Note: the PDK is modified. The flow below ran on IHP SG13G2 with a modified .lib file, in which the cells' delays, pin capacitances and power were randomly rescaled. The results are therefore not those of the original IHP SG13G2. The other PDK files (.lef, .gds, wire RC) are unchanged.

==> config.mk <==
export PLATFORM = ihp-sg13g2
export DESIGN_NAME = id_ex_stage
export DESIGN_NICKNAME = d
export VERILOG_FILES = /design/src/rtl/id_ex_stage.sv
export SDC_FILE = /design/constraint.sdc
export NUM_CORES = 1
export LEC_CHECK = 0
export BUFFER_PORTS_ARGS = -buffer_cell sg13g2_buf_1
export CAP_MARGIN = 20
export CORE_AREA = 18 18 196 199
export DETAILED_ROUTE_END_ITERATION = 8
export DIE_AREA = 0 0 214 217
export GPL_TIMING_DRIVEN = 0
export LIB_FILES = /design/modified/sg13g2_stdcell_typ_1p20V_25C.lib
export PLACE_DENSITY = 0.81
export SLEW_MARGIN = 20
export SYNTH_ARGS = -nofsm -noshare
export SYNTH_HDL_FRONTEND = slang
export SYNTH_SLANG_ARGS = --single-unit
==> constraint.sdc <==
create_clock -name clk -period 2.3 [get_ports clk]
set_input_delay 0.46 -clock clk [delete_from_list [all_inputs] [get_ports clk]]
set_output_delay 0.46 -clock clk [all_outputs]
set_load 0.01 [all_outputs]
==> src/rtl/id_ex_stage.sv <==
// id_ex_stage: ID/EX pipeline register with load-use stall, flush bubbles and EX operand forwarding
// Ports:
//   clk, rst                 rising-edge clock, synchronous active-high reset
//   id_*                     decoded instruction fields from the ID stage
//   exmem_*, memwb_*         producer write-back info for forwarding into EX
//   flush                    taken branch/jump: squash the instruction entering EX
//   ex_*                     EX-stage operands and pass-through control
//   stall_id                 hold PC and IF/ID (load-use hazard)
//   bubble_count             saturating count of bubbles inserted
module id_ex_stage (
   input  logic        clk,
   input  logic        rst,
   input  logic        id_valid,
   input  logic [31:0] id_pc,
   input  logic [31:0] id_rs_data,
   input  logic [31:0] id_rt_data,
   input  logic [31:0] id_imm,
   input  logic [4:0]  id_rs,
   input  logic [4:0]  id_rt,
   input  logic [4:0]  id_rd,
   input  logic [4:0]  id_shamt,
   input  logic [4:0]  id_opselect,
   input  logic        id_alusrc,
   input  logic        id_reg_write,
   input  logic        id_mem_read,
   input  logic        id_mem_write,
   input  logic        exmem_reg_write,
   input  logic [4:0]  exmem_rd,
   input  logic [31:0] exmem_res,
   input  logic        memwb_reg_write,
   input  logic [4:0]  memwb_rd,
   input  logic [31:0] memwb_res,
   input  logic        flush,
   output logic [4:0]  ex_opselect,
   output logic [31:0] ex_x,
   output logic [31:0] ex_y,
   output logic [4:0]  ex_shamt,
   output logic [31:0] ex_pc,
   output logic        ex_valid,
   output logic [4:0]  ex_rd,
   output logic        ex_reg_write,
   output logic        ex_mem_read,
   output logic        ex_mem_write,
   output logic [31:0] ex_store_data,
   output logic        stall_id,
   output logic [15:0] bubble_count
);
   typedef struct packed {
      logic        valid;
      logic        reg_write;
      logic        mem_read;
      logic        mem_write;
      logic        alusrc;
      logic [4:0]  opselect;
      logic [4:0]  rs;
      logic [4:0]  rt;
      logic [4:0]  rd;
      logic [4:0]  shamt;
      logic [31:0] pc;
      logic [31:0] rs_data;
      logic [31:0] rt_data;
      logic [31:0] imm;
   } ex_t;
   ex_t         ex_q, ex_d;
   logic [15:0] bubble_count_q, bubble_count_d;
   logic        bubble;
   logic [31:0] fwd_rt;
   always_comb begin
      // flush squashes the consumer anyway, so it never needs to stall
      stall_id = !flush && ex_q.valid && ex_q.mem_read && ex_q.rd != 5'd0 && id_valid &&
                 (ex_q.rd == id_rs || ex_q.rd == id_rt);
      bubble = flush || stall_id;
      ex_d.valid     = id_valid && !bubble;
      ex_d.reg_write = id_valid && id_reg_write && !bubble;
      ex_d.mem_read  = id_valid && id_mem_read && !bubble;
      ex_d.mem_write = id_valid && id_mem_write && !bubble;
      ex_d.alusrc    = id_alusrc;
      ex_d.opselect  = bubble ? 5'd0 : id_opselect;
      ex_d.rs        = id_rs;
      ex_d.rt        = id_rt;
      ex_d.rd        = id_rd;
      ex_d.shamt     = id_shamt;
      ex_d.pc        = id_pc;
      ex_d.rs_data   = id_rs_data;
      ex_d.rt_data   = id_rt_data;
      ex_d.imm       = id_imm;
      bubble_count_d = (bubble && bubble_count_q != 16'hFFFF) ? bubble_count_q + 16'd1 : bubble_count_q;
      // EX/MEM is the younger producer, so it wins over MEM/WB; $0 is never forwarded
      ex_x = (exmem_reg_write && exmem_rd != 5'd0 && exmem_rd == ex_q.rs) ? exmem_res :
             (memwb_reg_write && memwb_rd != 5'd0 && memwb_rd == ex_q.rs) ? memwb_res : ex_q.rs_data;
      fwd_rt = (exmem_reg_write && exmem_rd != 5'd0 && exmem_rd == ex_q.rt) ? exmem_res :
               (memwb_reg_write && memwb_rd != 5'd0 && memwb_rd == ex_q.rt) ? memwb_res : ex_q.rt_data;
      ex_y = ex_q.alusrc ? ex_q.imm : fwd_rt;
      ex_store_data = fwd_rt;
   end
   always_ff @(posedge clk) begin
      if (rst) begin
         ex_q           <= '0;
         bubble_count_q <= '0;
      end else begin
         ex_q           <= ex_d;
         bubble_count_q <= bubble_count_d;
      end
   end
   assign ex_opselect  = ex_q.opselect;
   assign ex_shamt     = ex_q.shamt;
   assign ex_pc        = ex_q.pc;
   assign ex_valid     = ex_q.valid;
   assign ex_rd        = ex_q.rd;
   assign ex_reg_write = ex_q.reg_write;
   assign ex_mem_read  = ex_q.mem_read;
   assign ex_mem_write = ex_q.mem_write;
   assign bubble_count = bubble_count_q;
endmodule

==> ihp-sg13g2_excerpts/config.mk <==
# From ihp-sg13g2/config.mk (excerpt)
# A value set with ?= is a default, which the design's own settings replace.
export DONT_USE_CELLS += \
sg13g2_lgcp_1 \
sg13g2_sighold \
sg13g2_slgcp_1 \
sg13g2_dfrbp_2
export IO_PLACER_V ?= Metal2
export IO_PLACER_H ?= Metal3
export CORE_MARGIN ?= 17.5
export PLACE_DENSITY ?= 0.65
export MIN_ROUTING_LAYER    ?= Metal2
export MAX_ROUTING_LAYER    ?= Metal5
==> ihp-sg13g2_excerpts/tech.lef <==
# From ihp-sg13g2/lef/sg13g2_tech.lef (excerpt)
LAYER Metal1
  TYPE ROUTING ;
  DIRECTION HORIZONTAL ;
  PITCH 0.42 ;
  WIDTH 0.16 ;
END Metal1
LAYER Metal2
  TYPE ROUTING ;
  DIRECTION VERTICAL ;
  PITCH 0.48 ;
  WIDTH 0.20 ;
END Metal2
LAYER Metal3
  TYPE ROUTING ;
  DIRECTION HORIZONTAL ;
  PITCH 0.42 ;
  WIDTH 0.20 ;
END Metal3
LAYER Metal4
  TYPE ROUTING ;
  DIRECTION VERTICAL ;
  PITCH 0.48 ;
  WIDTH 0.20 ;
END Metal4
LAYER Metal5
  TYPE ROUTING ;
  DIRECTION HORIZONTAL ;
  PITCH 0.42 ;
  WIDTH 0.20 ;
END Metal5
# From ihp-sg13g2/lef/sg13g2_stdcell.lef (excerpt)
SITE CoreSite
  CLASS CORE ;
  SIZE 0.48 BY 3.78 ;
END CoreSite
==> ihp-sg13g2_excerpts/setRC.tcl <==
# From ihp-sg13g2/setRC.tcl (excerpt)
# Resistance in kohm and capacitance in pF, per um of wire. Final timing uses extracted values instead.
set_layer_rc -layer Metal2 -resistance 2.53519E-03 -capacitance 1.69121E-04
set_layer_rc -layer Metal3 -resistance 1.54329E-03 -capacitance 1.82832E-04
set_layer_rc -layer Metal4 -resistance 6.31424E-04 -capacitance 1.66454E-04
set_layer_rc -layer Metal5 -resistance 6.84051E-04 -capacitance 8.57431E-05
set_wire_rc -signal -resistance 2.07259E-03 -capacitance 1.73072E-04
set_wire_rc -clock -resistance 2.48603E-03 -capacitance 1.44812E-04
==> ihp-sg13g2_excerpts/modified/cells.lib <==
/* modified .lib (not the original values) */
/* Excerpt of the modified library that the flow read. Cells: for some kinds of gate, the type with
   the most total area after synthesis of run 1. Some cells of the worst setup path after synthesis
   of run 1 are included. Some of that path's arcs have their delay table, with only the index
   points near the path's slews and loads. Of an arc's conditions, only those that set its delay on
   the path are kept. Further tables are examples, with their first few index points only.
   Everything else is left out. */
/* /design/modified/sg13g2_stdcell_typ_1p20V_25C.lib (modified) */
library (sg13g2_stdcell_typ_1p20V_25C) {
  delay_model : table_lookup;
  capacitive_load_unit (1,pf);
  leakage_power_unit : "1pW";
  time_unit : "1ns";
  voltage_unit : "1V";
  nom_voltage : 1.2;
  power_lut_template (POWER_7x7ds1) {
    variable_1 : input_transition_time;
    variable_2 : total_output_net_capacitance;
  }
  lu_table_template (TIMING_DELAY_7x7ds1) {
    variable_1 : input_net_transition;
    variable_2 : total_output_net_capacitance;
  }
  power_lut_template (passive_POWER_7x1ds1) {
    variable_1 : input_transition_time;
  }
  cell (sg13g2_a21oi_1) {
    area : 9.072;
    cell_leakage_power : 202.624;
    pin (Y) {
      direction : "output";
      function : "!((A1*A2)+B1)";
      timing () {
        related_pin : "A1";
        timing_sense : negative_unate;
        timing_type : combinational;
        cell_rise (TIMING_DELAY_7x7ds1) {
          index_1 ("0.0186, 0.0966, 0.174");
          index_2 ("0.001, 0.0234, 0.039");
          values ( \
            "0.0619215, 0.235888, 0.354732", \
            "0.0958951, 0.278734, 0.398137", \
            "0.114492, 0.314757, 0.435679" \
          );
        }
      }
    }
    pin (A1) {
      direction : "input";
      capacitance : 0.00204947;
    }
    pin (A2) {
      direction : "input";
      capacitance : 0.00207365;
    }
    pin (B1) {
      direction : "input";
      capacitance : 0.00195724;
    }
  }
  cell (sg13g2_and4_1) {
    area : 14.5152;
    cell_leakage_power : 165.581;
    pin (X) {
      direction : "output";
      function : "(A*B*C*D)";
      timing () {
        related_pin : "A";
        timing_sense : positive_unate;
        timing_type : combinational;
        cell_rise (TIMING_DELAY_7x7ds1) {
          index_1 ("0.0186, 0.0966");
          index_2 ("0.001, 0.0234");
          values ( \
            "0.113783, 0.19665", \
            "0.14386, 0.227413" \
          );
        }
      }
    }
    pin (A) {
      direction : "input";
      capacitance : 0.00154035;
    }
    pin (B) {
      direction : "input";
      capacitance : 0.00162226;
    }
    pin (C) {
      direction : "input";
      capacitance : 0.00161927;
    }
    pin (D) {
      direction : "input";
      capacitance : 0.00162445;
    }
  }
  cell (sg13g2_buf_1) {
    area : 7.2576;
    cell_leakage_power : 141.206;
    pin (X) {
      direction : "output";
      function : "A";
    }
    pin (A) {
      direction : "input";
      capacitance : 0.00190125;
    }
  }
  cell (sg13g2_buf_4) {
    area : 14.5152;
    pin (X) {
      direction : "output";
      function : "A";
      timing () {
        related_pin : "A";
        timing_sense : positive_unate;
        timing_type : combinational;
        cell_fall (TIMING_DELAY_7x7ds1) {
          index_1 ("0.0186, 0.0966");
          index_2 ("0.001, 0.0936, 0.156");
          values ( \
            "0.0624446, 0.126646, 0.162059", \
            "0.0998451, 0.165055, 0.200625" \
          );
        }
      }
    }
    pin (A) {
      direction : "input";
      capacitance : 0.00310981;
    }
  }
  cell (sg13g2_buf_8) {
    area : 23.5872;
    pin (X) {
      direction : "output";
      function : "A";
      timing () {
        related_pin : "A";
        timing_sense : positive_unate;
        timing_type : combinational;
        cell_fall (TIMING_DELAY_7x7ds1) {
          index_1 ("0.0186, 0.0966, 0.174");
          index_2 ("0.001, 0.1872");
          values ( \
            "0.0630408, 0.128584", \
            "0.100198, 0.166951", \
            "0.124937, 0.193854" \
          );
        }
      }
    }
    pin (A) {
      direction : "input";
      capacitance : 0.00719526;
    }
  }
  cell (sg13g2_dfrbpq_1) {
    area : 48.9888;
    cell_leakage_power : 541.147;
    pin (Q) {
      direction : "output";
      function : "IQ";
      timing () {
        related_pin : "CLK";
        timing_sense : non_unate;
        timing_type : rising_edge;
        cell_rise (TIMING_DELAY_7x7ds1) {
          index_1 ("0.0186, 0.0966, 0.174");
          index_2 ("0.001, 0.0234, 0.039");
          values ( \
            "0.139118, 0.197185, 0.235736", \
            "0.172556, 0.231135, 0.269789", \
            "0.195401, 0.253873, 0.292517" \
          );
        }
      }
    }
    pin (CLK) {
      direction : "input";
      capacitance : 0.00218805;
      internal_power () {
        rise_power (passive_POWER_7x1ds1) {
          index_1 ("0.0186, 0.0966, 0.174");
          values ( \
            "0.0100526, 0.00970106, 0.00972508" \
          );
        }
      }
    }
    pin (D) {
      direction : "input";
      capacitance : 0.0011215;
    }
    pin (RESET_B) {
      direction : "input";
      capacitance : 0.00401846;
    }
    ff (IQ,IQN) {
      clear : "RESET_B'";
      clocked_on : "CLK";
      next_state : "D";
    }
  }
  cell (sg13g2_inv_1) {
    area : 5.4432;
    cell_leakage_power : 83.7943;
    pin (Y) {
      direction : "output";
      function : "!(A)";
      timing () {
        related_pin : "A";
        timing_sense : negative_unate;
        timing_type : combinational;
        cell_rise (TIMING_DELAY_7x7ds1) {
          index_1 ("0.0186, 0.0966");
          index_2 ("0.001, 0.0234, 0.039");
          values ( \
            "0.0265285, 0.109517, 0.165297", \
            "0.0513851, 0.164319, 0.222321" \
          );
        }
      }
    }
    pin (A) {
      direction : "input";
      capacitance : 0.00192119;
    }
  }
  cell (sg13g2_mux2_1) {
    area : 18.144;
    cell_leakage_power : 448.337;
    pin (X) {
      direction : "output";
      function : "(!S*A0)+(S*A1)";
      timing () {
        related_pin : "A0";
        timing_sense : positive_unate;
        timing_type : combinational;
        cell_fall (TIMING_DELAY_7x7ds1) {
          index_1 ("0.0186, 0.0966, 0.174");
          index_2 ("0.001, 0.0234");
          values ( \
            "0.1623, 0.286599", \
            "0.215068, 0.341188", \
            "0.255044, 0.384952" \
          );
        }
      }
      timing () {
        related_pin : "S";
        timing_sense : positive_unate;
        timing_type : combinational;
        when : "(!A0 * A1)";
        cell_fall (TIMING_DELAY_7x7ds1) {
          index_1 ("0.0186, 0.0966, 0.174");
          index_2 ("0.001, 0.0234, 0.039");
          values ( \
            "0.180746, 0.290752, 0.351011", \
            "0.231662, 0.342049, 0.402928", \
            "0.268349, 0.380982, 0.442206" \
          );
        }
      }
      internal_power () {
        related_pin : "S";
        rise_power (POWER_7x7ds1) {
          index_1 ("0.0186, 0.0966");
          index_2 ("0.001, 0.0234");
          values ( \
            "0.00662604, 0.00690388", \
            "0.00655936, 0.00682311" \
          );
        }
      }
    }
    pin (A0) {
      direction : "input";
      capacitance : 0.00197419;
    }
    pin (A1) {
      direction : "input";
      capacitance : 0.00204807;
    }
    pin (S) {
      direction : "input";
      capacitance : 0.00358572;
    }
  }
  cell (sg13g2_nand2_1) {
    area : 7.2576;
    cell_leakage_power : 158.429;
    pin (Y) {
      direction : "output";
      function : "!(A*B)";
    }
    pin (A) {
      direction : "input";
      capacitance : 0.00210673;
    }
    pin (B) {
      direction : "input";
      capacitance : 0.00217403;
    }
  }
  cell (sg13g2_nand3_1) {
    area : 9.072;
    pin (Y) {
      direction : "output";
      function : "!(A*B*C)";
      timing () {
        related_pin : "C";
        timing_sense : negative_unate;
        timing_type : combinational;
        cell_fall (TIMING_DELAY_7x7ds1) {
          index_1 ("0.0186, 0.0966, 0.174");
          index_2 ("0.001, 0.0234, 0.039");
          values ( \
            "0.0897272, 0.302245, 0.448146", \
            "0.130142, 0.351308, 0.49799", \
            "0.156826, 0.392787, 0.541402" \
          );
        }
      }
    }
    pin (A) {
      direction : "input";
      capacitance : 0.00210223;
    }
    pin (B) {
      direction : "input";
      capacitance : 0.00219693;
    }
    pin (C) {
      direction : "input";
      capacitance : 0.00217479;
    }
  }
  cell (sg13g2_nor2b_1) {
    area : 9.072;
    cell_leakage_power : 155.007;
    pin (Y) {
      direction : "output";
      function : "!(A+!B_N)";
      internal_power () {
        related_pin : "B_N";
        rise_power (POWER_7x7ds1) {
          index_1 ("0.0186, 0.0966");
          index_2 ("0.001, 0.0234, 0.039");
          values ( \
            "0.00305609, 0.00317324, 0.00316487", \
            "0.0029863, 0.00313626, 0.00320188" \
          );
        }
      }
    }
    pin (A) {
      direction : "input";
      capacitance : 0.00190026;
    }
    pin (B_N) {
      direction : "input";
      capacitance : 0.00147285;
    }
  }
  cell (sg13g2_nor4_2) {
    area : 21.7728;
    pin (Y) {
      direction : "output";
      function : "!(A+B+C+D)";
      timing () {
        related_pin : "A";
        timing_sense : negative_unate;
        timing_type : combinational;
        cell_rise (TIMING_DELAY_7x7ds1) {
          index_1 ("0.0186, 0.0966");
          index_2 ("0.001, 0.0468, 0.078");
          values ( \
            "0.116764, 0.40542, 0.599019", \
            "0.143493, 0.432726, 0.62702" \
          );
        }
      }
    }
    pin (A) {
      direction : "input";
      capacitance : 0.00374327;
    }
    pin (B) {
      direction : "input";
      capacitance : 0.00371615;
    }
    pin (C) {
      direction : "input";
      capacitance : 0.00368684;
    }
    pin (D) {
      direction : "input";
      capacitance : 0.00359708;
    }
  }
  cell (sg13g2_o21ai_1) {
    area : 9.072;
    cell_leakage_power : 198.825;
    pin (Y) {
      direction : "output";
      function : "!((A1+A2)*B1)";
      timing () {
        related_pin : "A1";
        timing_sense : negative_unate;
        timing_type : combinational;
        cell_rise (TIMING_DELAY_7x7ds1) {
          index_1 ("0.0186, 0.0966, 0.174");
          index_2 ("0.001, 0.0234");
          values ( \
            "0.108952, 0.364512", \
            "0.155418, 0.417332", \
            "0.185631, 0.462537" \
          );
        }
      }
    }
    pin (A1) {
      direction : "input";
      capacitance : 0.00333783;
    }
    pin (A2) {
      direction : "input";
      capacitance : 0.00330719;
    }
    pin (B1) {
      direction : "input";
      capacitance : 0.00317753;
    }
  }
  cell (sg13g2_or4_1) {
    area : 14.5152;
    cell_leakage_power : 166.306;
    pin (X) {
      direction : "output";
      function : "(A+B+C+D)";
      timing () {
        related_pin : "A";
        timing_sense : positive_unate;
        timing_type : combinational;
        cell_rise (TIMING_DELAY_7x7ds1) {
          index_1 ("0.0186, 0.0966, 0.174");
          index_2 ("0.001, 0.0234, 0.039");
          values ( \
            "0.113484, 0.230481, 0.304712", \
            "0.185858, 0.302598, 0.376854", \
            "0.23587, 0.354685, 0.42867" \
          );
        }
      }
    }
    pin (A) {
      direction : "input";
      capacitance : 0.00253609;
    }
    pin (B) {
      direction : "input";
      capacitance : 0.00244721;
    }
    pin (C) {
      direction : "input";
      capacitance : 0.0024151;
    }
    pin (D) {
      direction : "input";
      capacitance : 0.00233464;
    }
  }
  cell (sg13g2_tiehi) {
    area : 7.2576;
    cell_leakage_power : 84.7765;
    pin (L_HI) {
      direction : "output";
      function : "1";
    }
  }
  cell (sg13g2_xor2_1) {
    area : 14.5152;
    cell_leakage_power : 223.629;
    pin (X) {
      direction : "output";
      function : "(A^B)";
      timing () {
        related_pin : "B";
        timing_sense : positive_unate;
        timing_type : combinational;
        when : "!A";
        cell_fall (TIMING_DELAY_7x7ds1) {
          index_1 ("0.0186, 0.0966, 0.174");
          index_2 ("0.001, 0.0234");
          values ( \
            "0.115779, 0.202883", \
            "0.160415, 0.249584", \
            "0.190809, 0.282222" \
          );
        }
      }
    }
    pin (A) {
      direction : "input";
      capacitance : 0.00545801;
    }
    pin (B) {
      direction : "input";
      capacitance : 0.00487883;
    }
  }
}
Results with the modified .lib:
Use of the excerpt's cells after synthesis of run 1
{ "synth_cells_by_type": {"columns": ["cell", "count", "area_um2"], "rows": [
  ["dfrbpq_1", 174, 8524.1],
  ["mux2_1", 101, 1832.5],
  ["nor2b_1", 186, 1687.4],
  ["buf_1", 90, 653.2],
  ["a21oi_1", 44, 399.2],
  ["o21ai_1", 36, 326.6],
  ["xor2_1", 21, 304.8],
  ["nand2_1", 35, 254.0],
  ["nand3_1", 15, 136.1],
  ["and4_1", 8, 116.1],
  ["buf_4", 6, 87.1],
  ["buf_8", 3, 70.8],
  ["inv_1", 12, 65.3],
  ["nor4_2", 1, 21.8],
  ["or4_1", 1, 14.5],
  ["tiehi", 1, 7.3],
  ["types not in the excerpt (13)", 67, 703.9],
  ["total", 801, 15204.6]
]} }

Worst setup path after synthesis of run 1, arc by arc
Ideal clock, no wire load.
{ "synth_path_start": {"kind": "input -> output", "input_arrival_ns": 0.4600} }
{ "synth_arcs": {"columns": ["cell", "arc", "edges", "input_slew_ns", "fanout", "load_pF", "cell_delay_ns", "out_arrival_ns"], "rows": [
  ["xor2_1", "B to X", "fall to fall", 0.0000, 1, 0.0038, 0.1159, 0.5759],
  ["nor4_2", "A to Y", "fall to rise", 0.0656, 1, 0.0023, 0.1408, 0.7168],
  ["nand3_1", "C to Y", "rise to fall", 0.0903, 1, 0.0030, 0.1463, 0.8631],
  ["buf_4", "A to X", "fall to fall", 0.0933, 5, 0.0283, 0.1175, 0.9806],
  ["buf_8", "A to X", "fall to fall", 0.0384, 10, 0.0355, 0.0847, 1.0653],
  ["mux2_1", "S to X", "fall to fall", 0.0294, 1, 0.0019, 0.1924, 1.2577],
  ["mux2_1", "A0 to X", "fall to fall", 0.0537, 2, 0.0119, 0.2472, 1.5049],
  ["mux2_1", "A0 to X", "fall to fall", 0.1014, 1, 0.0100, 0.2683, 1.7732]
]} }
{ "synth_path_end": {"t_arrival_ns": 1.7732, "t_required_ns": 1.8400, "setup_slack_ns": 0.0668} }

Results with the modified .lib:
==> results of run 1 <==
==> flip-flops by register name, indices dropped and copies added, names as in the netlist <==
name          count
ex_pc            32
bubble_count     16
ex_shamt          5
ex_valid          1
ex_mem_read       1
ex_opselect       5
ex_reg_write      1
ex_mem_write      1
ex_rd             5
ex_q            107
==> what timing repair did <==
action | CTS | global route
pin swaps | 39 | 18
setup buffers | 56 | 28
endpoints found under the setup margin | 94 | 96
gates resized for setup | 233 | 47
==> worst max path at each step <==
stage	from	cells after the start	endpoint
after CTS	memwb_rd[1]	11	ex_y[29]
after global routing	ex_q[138]	10	ex_y[14]
after global placement	exmem_rd[1]	9	ex_y[29]
after floorplan	memwb_rd[1]	8	ex_y[10]
final	memwb_rd[0]	11	ex_y[14]
after detailed placement	exmem_rd[1]	10	ex_y[29]
==> cell families after synthesis <==
group                  count (synthesis)  share of synthesized area
multiplexers                         101                      0.121
buffers and inverters                115                     0.0600
other                                  1                   0.000477
AO/OA/AOI/OAI                         90                     0.0563
flip-flops                           174                      0.561
XOR/XNOR                              31                     0.0296
AND/OR/NAND/NOR                      289                      0.172
==> cell usage in the layout (no fill, tap or decap), types with 21 or more instances in the layout <==
master / synthesis / layout
buf_2: 4 / 126
mux2_1: 101 / 100
nand2_2: 1 / 25
o21ai_1: 36 / 36
dfrbpq_1: 174 / 171
a21oi_1: 44 / 42
xor2_1: 21 / 21
nor2b_1: 186 / 186
buf_16: 0 / 39
buf_8: 3 / 55
buf_1: 90 / 443
tiehi: 1 / 174
==> routing by layer <==
metal,vias up,track usage,part of all wire
Metal5,-,0,0.000023
Metal4,2,0.000466,0.036
Metal3,217,0.171,0.41
Metal2,3520,0.318,0.56
Metal1,4059,-,-
==> power by group through the flow <==
stage / registers, mW / logic, mW / clock network, mW
2_1_floorplan: 3.90 / 0.273 / 0
4_1_cts: 3.88 / 0.598 / 2.78
5_1_grt: 3.88 / 0.697 / 2.92
3_5_place_dp: 3.90 / 0.521 / 0
3_3_place_gp: 3.90 / 0.494 / 0
6_report: 3.88 / 0.634 / 2.75
==> critical path: cells and delay by family <==
family	cells	cell delay (ps)
xor gates and xnor gates	1	140
buffers and inverters	5	450
muxes	3	780
and+or+nand+nor	2	300
==> area by class of cell <==
cell class	instances	area, um2	share of cell area
sequential	174	8530	0.366
timing repair buffer	510	4880	0.209
multi-input combinational	511	5890	0.253
clock buffer	63	1630	0.0699
inverter	12	65.3	0.00280
buffer	100	1060	0.0456
tie	174	1260	0.0541
==> results.ini, run 1 <==
[outcome]
status=complete, but fails checks
failed_checks=fanout limit, setup timing

[placement]
dpl.cell_count=1417
hpwl_mm=34.0
post_dp_cell_area_mm2=0.0197
place.gp.congestion=0.582
port_buffers=398
pre_cts_ws_ps=-682

[clocking]
cts_buffer_depth=3
clk_pin_slew_worst_paths_ps=30
clock_sinks=174
clk_latency_ps=340
hold_buffers=0
h-tree-depth=5
numCtsBuffers=49
tritoncts=done
root_buffer=buf_8

[timing]
drv_fanout=1
finalHoldViolCount=0
clock.fmax_ghz=0.385
skew_ps=3.23
worstMarginPinSlew_ps=313
tns_ps=-11540
relSlewSlack=0.875
period_share=1.13
whs_ps=252
fin_crit_ps=2600
layout_setup_ws_ps=-295
rsz0062_at_grt=yes
slew_violations=0
finalSetupViolCount=91

[grt]
gr-total-overflow=0
grt_usage=0.119
grt_pass1_wl_mm=61.5
grt_start_max_net_pins=17
grt_pass1_vias=7749
antenna_found_initial=0

[power_and_ir_drop]
clockPowerShare=0.379
intPower_mw=6.06
power.leakage_nw=985
ir_worst_vdd_mv=4.35
seqPwrFrac=0.534
swShare=0.165
switchingPower_mw=1.20
powerDensity_mw_per_mm2=312
combinationalPowerShare=0.087
finalPower_mw=7.27

[min_path]
hold_path_depth=2
holdCritStartpoint=id_mem_read
hold_path_class=in2reg
holdPathEnd=ex_mem_read

[critical_path]
r2r-end=bubble_count[1]
path_cells=buf_4 > xor2_1 > nor4_2 > nand3_1 > buf_4 > buf_8 > buf_16 > mux2_1 > mux2_1 > mux2_1 > buf_2
arrival_ps=2140
crit_top_cell=mux2_1
cp-end-kind=output port
start_kind=input pin
cp_max_fo=6
rrSetupSlack_ps=420
cp_data_required_time_ps=1840
r2r-start=ex_rd[0]
crit_type=in2out
critPathSlowestCell=mux2_1
critPathMaxStageDelay_ps=290
rr_worst_depth=9

[route]
wl_metal4_mm=1.54
drc=0
totalWireLength_mm=43.3
drt-metal2-wl_mm=24.0
dr.pass1.iters=5
vias=7798
drt_iter0_markers=424
vias_per_cell=5.05
ant_nets=0
route.metal3.wl_mm=17.7
wl_per_cell_um=28.0

[synthesis]
ys_types=29
ys_top_cells_by_area=dfrbpq_1, mux2_1, nor2b_1
synth-seq-area-share=0.561
synth_common_cells=nor2b_1, dfrbpq_1, mux2_1
synth_top_area_frac=0.561
synth.most_common_cell=nor2b_1
ys_warn_count=1
netlist_area_mm2=0.0152
synth_flop_cell=dfrbpq_1
synth.avg_cell_area_um2=19.0
synth_top_area_cell=dfrbpq_1
ys_ff_latch=174
synthesis.instances=801

[run]
cap_viol_max_count=0

[cells_and_area]
final_util=0.739
finalNetCount=1769
diodes=0
fin_area_mm2=0.0233
final_cells=1544
syn_to_final_growth_pct=53.4
layout-drive-gt1-share=0.172
nFillCells=1342

[die]
io_pins=401
rows=47
initial_core_util=0.482
fp.dieW_um=214
nWellTaps=0
die_area_mm2=0.0464
die_h_um=217
core_mm2=0.0316

Note: power is estimated with default switching activity, not from simulation.
==> run 2: changes to the inputs <==
--- a/config.mk
+++ b/config.mk
@@ -13,6 +13,7 @@
 export GPL_TIMING_DRIVEN = 0
 export LIB_FILES = /design/modified/sg13g2_stdcell_typ_1p20V_25C.lib
 export PLACE_DENSITY = 0.81
+export SETUP_SLACK_MARGIN = 0.2
 export SLEW_MARGIN = 20
 export SYNTH_ARGS = -nofsm -noshare
 export SYNTH_HDL_FRONTEND = slang
Results with the modified .lib:
==> run 2 against run 1 <==
Compared with the run above:
- the run still ends with fanout limit, setup timing unresolved
- via count up 2.6%
- register-to-register slack worse by 40 ps
- combinational power grew 1%
- hold slack worse by 3.2 ps
- final cell count increased by 1.6%
- count of clock-buffer cells in the layout unchanged
- flip-flop and latch count did not move
- non-clock buffer count is 24 higher
- critical path depth is 1 higher
- clock skew about the same
- sequential share of layout area down 0.12 points
- critical path type unchanged
- largest cell class unchanged
- highest routed layer is now Metal4
==> results.ini, run 2 (synthesis results as in run 1) <==
[cells_and_area]
layout-drive-gt1-share=0.168
finalNetCount=1793
final_common_cell=buf_1
diodes=0
syn_to_final_growth_pct=54.0
fin_area_mm2=0.0234
final_cells=1568
largest_reg_flops=107
regMostFlops=ex_q
nFillCells=1317
final_cell_mix=buf_1, nor2b_1, tiehi

[timing]
layout_setup_ws_ps=-314
fin_crit_ps=2610
finalHoldViolCount=0
drv_fanout=1
period_share=1.14
clock.fmax_ghz=0.383
skew_ps=2.79
relSlewSlack=0.879
worstMarginPinSlew_ps=304
whs_ps=248
finalSetupViolCount=93
slew_violations=0
rsz0062_at_grt=yes

[route]
dr.pass1.iters=5
drt_iter0_markers=495
wl_per_cell_um=28.5
vias=8000
totalWireLength_mm=44.8
vias_per_cell=5.10
ant_nets=0
drc=0

[die]
die_h_um=217
io_pins=401
rows=47
initial_core_util=0.482
die_area_mm2=0.0464
fp.dieW_um=214
nWellTaps=0
core_mm2=0.0316

[grt]
grtUsagemetal3=0.172
grt-busiest-layer=Metal2
grt_start_max_net_pins=17
grt_use_metal4=0.00494
grt_pass1_vias=7926
grt_usage=0.121
grt_pass1_wl_mm=62.1
gr-total-overflow=0
grtUsagemetal2=0.320
antenna_found_initial=0

[power_and_ir_drop]
finalPower_mw=7.30
power.leakage_nw=980
powerDensity_mw_per_mm2=312
ir_worst_vdd_mv=6.07

[clocking]
cts_buffer_depth=3
clock_sinks=174
tritoncts=done
root_buffer=buf_8
clk_pin_slew_worst_paths_ps=30
numCtsBuffers=49
clk_latency_ps=350
hold_buffers=0
h-tree-depth=5

[critical_path]
rr_worst_depth=9
cp_data_required_time_ps=1840
start_kind=input pin
cp_max_fo=8
cp-end-kind=output port
crit_type=in2out
arrival_ps=2150

[min_path]
hold_path_depth=2
hold_path_class=in2reg

[placement]
pre_cts_ws_ps=-588
place.gp.congestion=0.589
port_buffers=398
hpwl_mm=34.0
dpl.cell_count=1417
post_dp_cell_area_mm2=0.0197

[run]
cap_viol_max_count=0

[outcome]
status=complete, but fails checks
failed_checks=fanout limit, setup timing

==> run 2: cell types whose count changed in the layout (fill, tap and decap cells not counted), sizes merged <==
cell / before / now
buf: 673 / 697
==> run 2: metal layers <==
metal,wire length (um),vias to the layer above
Metal5,0,-
Metal4,1910,0
Metal3,17800,261
Metal2,25000,3640
Metal1,-,4099
==> run 2: worst max-delay path: stages <==
cell	delay, ps
buf_8	60
xor2_1	140
nor4_2	150
nand3_1	170
buf_4	140
buf_8	80
buf_16	70
buf_1	70
mux2_1	210
mux2_1	240
mux2_1	240
buf_2	110
==> run 2: power by group <==
part           switching (mW)  internal (mW)  total, mW
logic                   0.320          0.322      0.642
registers              0.0264           3.85       3.88
clock network           0.885           1.89       2.78
total                    1.23           6.07       7.30
==> run 2: path summary, 6_finish.rpt <==
check | start | to | slack (ps)
max | memwb_rd[2] | ex_y[21] | -310
min | id_opselect[0] | ex_opselect[0] | 250
max reg2reg | ex_rd[0] | bubble_count[14] | 380
min reg2reg | bubble_count[15] | bubble_count[15] | 310
==> run 2: area by class of cell <==
type | instances | area, um2 | share of cell area
multi-input cells | 511 | 5890 | 0.251
clock buffers | 63 | 1630 | 0.0697
repair buffers | 531 | 4940 | 0.211
inverters | 12 | 65.3 | 0.00279
flip-flops and latches | 174 | 8530 | 0.364
plain buffers | 103 | 1090 | 0.0464
tie cells | 174 | 1260 | 0.0539
==> run 2: through the flow <==
step | util | TNS, ps
final | 0.742 | -15670
after global routing | 0.742 | -26770
after CTS | 0.727 | -13410
after detailed placement | 0.624 | -32240
after global placement | 0.614 | -14570
after floorplan | - | 0
==> run 2: repair_timing <==
item	in CTS	in global routing
setup buffers	54	34
pin swaps	51	8
resized for setup	227	34
endpoints found under the setup margin	96	96
==> run 3: changes to the inputs <==
--- a/config.mk
+++ b/config.mk
@@ -5,14 +5,17 @@
 export SDC_FILE = /design/constraint.sdc
 export NUM_CORES = 1
 export LEC_CHECK = 0
+export ABC_AREA = 1
 export BUFFER_PORTS_ARGS = -buffer_cell sg13g2_buf_1
 export CAP_MARGIN = 20
-export CORE_AREA = 18 18 196 199
+export CELL_PAD_IN_SITES_DETAIL_PLACEMENT = 1
+export CELL_PAD_IN_SITES_GLOBAL_PLACEMENT = 2
+export CORE_AREA = 18 18 248 251
 export DETAILED_ROUTE_END_ITERATION = 8
-export DIE_AREA = 0 0 214 217
+export DIE_AREA = 0 0 266 269
 export GPL_TIMING_DRIVEN = 0
 export LIB_FILES = /design/modified/sg13g2_stdcell_typ_1p20V_25C.lib
-export PLACE_DENSITY = 0.81
+export PLACE_DENSITY_LB_ADDON = 0.1
 export SETUP_SLACK_MARGIN = 0.2
 export SLEW_MARGIN = 20
 export SYNTH_ARGS = -nofsm -noshare
Results with the modified .lib:
==> run 3 against run 2 <==
Compared with the run above:
- the flow still finishes with violations (fanout limit, setup timing)
- final cell count is 8.9% higher
- die area is 54% higher
- design area is 4.5% higher
- maximum frequency is 11% higher
- critical endpoint is now ex_y[22]
- largest cell class unchanged
- largest power group unchanged
==> results.ini, run 3 <==
[outcome]
status=complete, but fails checks
failed_checks=fanout limit, setup timing

[cells_and_area]
final_cell_mix=buf_1, nor2b_1, tiehi
final_util=0.462
layout-drive-gt1-share=0.247
syn_to_final_growth_pct=55.7
diodes=0
nFillCells=3757
regMostFlops=ex_q
finalNetCount=1932
largest_reg_flops=107
final_common_cell=buf_1

[timing]
fin_crit_ps=2350
skew_ps=5.54
period_share=1.02
relSlewSlack=0.877
clock.fmax_ghz=0.425
whs_ps=249
finalSetupViolCount=22
rsz0062_at_grt=yes
drv_fanout=1
worstMarginPinSlew_ps=308
finalHoldViolCount=0
slew_violations=0
layout_setup_ws_ps=-50.9

[die]
io_pins=401
initial_core_util=0.297
nWellTaps=0
rows=61
die_h_um=269
core_mm2=0.0529
die_area_mm2=0.0716
fp.dieW_um=266

[critical_path]
cp_data_required_time_ps=1840
cp_max_fo=6
cp-end-kind=output port
critPathMaxStageDelay_ps=190
path_cells=buf_1 > xnor2_1 > nand4_1 > nor2b_1 > buf_8 > inv_8 > buf_16 > buf_1 > buf_8 > nor2_2 > nor3_2 > a21oi_2 > mux2_1 > buf_2
critPathSlowestCell=nand4_1
cp_top_family=buffers and inverters
crit_type=in2out
arrival_ps=1890
start_kind=input pin
path_buf_inv=7

[clocking]
cts_buffer_depth=3
root_buffer=buf_8
clock_sinks=174
h-tree-depth=5
hold_buffers=0
numCtsBuffers=49
tritoncts=done
clk_latency_ps=350
clk_pin_slew_worst_paths_ps=30

[route]
wl_per_cell_um=29.9
vias=8025
drc=0
drt_iter0_markers=255
totalWireLength_mm=51.0
dr.pass1.iters=4
vias_per_cell=4.70
ant_nets=0

[grt]
grt_pass1_wl_mm=71.3
grt_pass1_vias=8738
grt_start_max_net_pins=17
antenna_found_initial=0
grt_usage=0.0910
gr-total-overflow=0

[placement]
place.gp.congestion=0.560
hpwl_mm=41.7
port_buffers=399

[synthesis]
ys_top_cells_by_area=dfrbpq_1, nor2b_1, nor3_1
synth_top_area_frac=0.543
synth.most_common_cell=nor2b_1
netlist_area_mm2=0.0157
ys_types=23
synth-seq-area-share=0.543
synth_common_cells=nor2b_1, dfrbpq_1, buf_1
synth_top_area_cell=dfrbpq_1
synth_flop_cell=dfrbpq_1
ys_ff_latch=174
synth.avg_cell_area_um2=16.3
synthesis.instances=962
ys_warn_count=1

[power_and_ir_drop]
seqPwrFrac=0.525
power.leakage_nw=2540
ir_worst_vdd_mv=4.63
swShare=0.178
combinationalPowerShare=0.095
clockPowerShare=0.380
powerDensity_mw_per_mm2=303
switchingPower_mw=1.32
intPower_mw=6.09

[min_path]
hold_path_class=in2reg

[run]
cap_viol_max_count=0

[run 3: cell types whose count changed after synthesis, moves of 8 or more]
| cell | before | now |
|---|---|---|
| nor3_2 | 0 | 22 |
| nor3_1 | 5 | 90 |
| and2_1 | 12 | 3 |
| buf_1 | 90 | 99 |
| mux2_1 | 101 | 32 |
| a21oi_1 | 44 | 71 |
| nand3_1 | 15 | 4 |
| nand2_1 | 35 | 2 |
| o21ai_1 | 36 | 0 |
| nor2_1 | 13 | 93 |
| inv_1 | 12 | 94 |
| nor2b_1 | 186 | 224 |
| and4_1 | 8 | 0 |
[run 3: worst register-to-register path, stage delays in order (launching register included)]
cell	delay, ps
dfrbpq_1	200
xor2_1	180
nor4_1	210
a22oi_1	110
nor3_1	240
nor2_1	70
buf_1	170
nor2_2	160
buf_1	140
buf_1	180
nor3_1	90
nor3_2	70
[run 3: area by class of cell]
| cell class | count | area [um2] | area share |
|---|---|---|---|
| clock buffer | 63 | 1630 | 0.0667 |
| sequential | 174 | 8530 | 0.349 |
| multi-input combinational | 591 | 6770 | 0.277 |
| tie | 174 | 1260 | 0.0516 |
| inverter | 94 | 539 | 0.0220 |
| buffer | 102 | 1110 | 0.0453 |
| timing repair buffer | 509 | 4620 | 0.189 |
[run 3: path summary, 6_finish.rpt]
check / start / to / slack (ps) / cells after the start
setup reg to reg: ex_rd[0] / bubble_count[0] / 360 / 11
setup / recovery: memwb_rd[2] / ex_y[22] / -50 / 14
hold / removal: id_rd[2] / ex_rd[2] / 250 / 2
hold reg to reg: bubble_count[14] / bubble_count[14] / 310 / 2
[run 3: per-layer routing]
layer / up-vias / GRT usage / part of all wire / routed length, um
Metal1: 4439 / - / - / -
Metal2: 3538 / 0.225 / 0.56 / 28400
Metal3: 48 / 0.146 / 0.43 / 22100
Metal4: 0 / 0 / 0.0090 / 459
Metal5: - / 0 / 0 / 0
[run 3: timing repair]
item	in CTS	in global routing
setup endpoints to repair	104	106
gates resized for setup	334	93
pin swaps	18	26
gates cloned	0	0
setup buffers	33	26
[run 3: cell families (layout without fill, tap and decap cells)]
group                     count (synthesis)  in the layout  share of synthesized area
AOI/OAI and AO/OA                        72             72                     0.0417
and+or+nand+nor                         450            450                      0.263
DFF                                     174            174                      0.543
muxes                                    32             32                     0.0370
other                                     1            174                   0.000462
xor gates and xnor gates                 37             37                     0.0342
buffers and inverters                   196            768                     0.0816
[run 3: power groups by stage]
| stage | logic [mW] | clock network [mW] | registers (mW) |
|---|---|---|---|
| 6_report | 0.707 | 2.82 | 3.89 |
| 5_1_grt | 0.797 | 3.03 | 3.90 |
| 4_1_cts | 0.686 | 2.88 | 3.89 |
| 3_5_place_dp | 0.594 | 0 | 3.92 |
| 3_3_place_gp | 0.573 | 0 | 3.92 |
| 2_1_floorplan | 0.301 | 0 | 3.91 |
[run 3: through the flow]
stage / worst slack [ps] / cell area (um2) / std cells / power [mW] / TNS, ps
2_1_floorplan: 227 / 17000 / 1135 / 4.21 / 0
3_5_place_dp: -618 / 20200 / 1585 / 4.51 / -31140
3_3_place_gp: -557 / 19900 / 1534 / 4.49 / -23810
4_1_cts: -118 / 23700 / 1681 / 7.46 / -2050
5_1_grt: -163 / 24500 / 1707 / 7.73 / -4510
6_report: -50.9 / 24500 / 1707 / 7.42 / -448
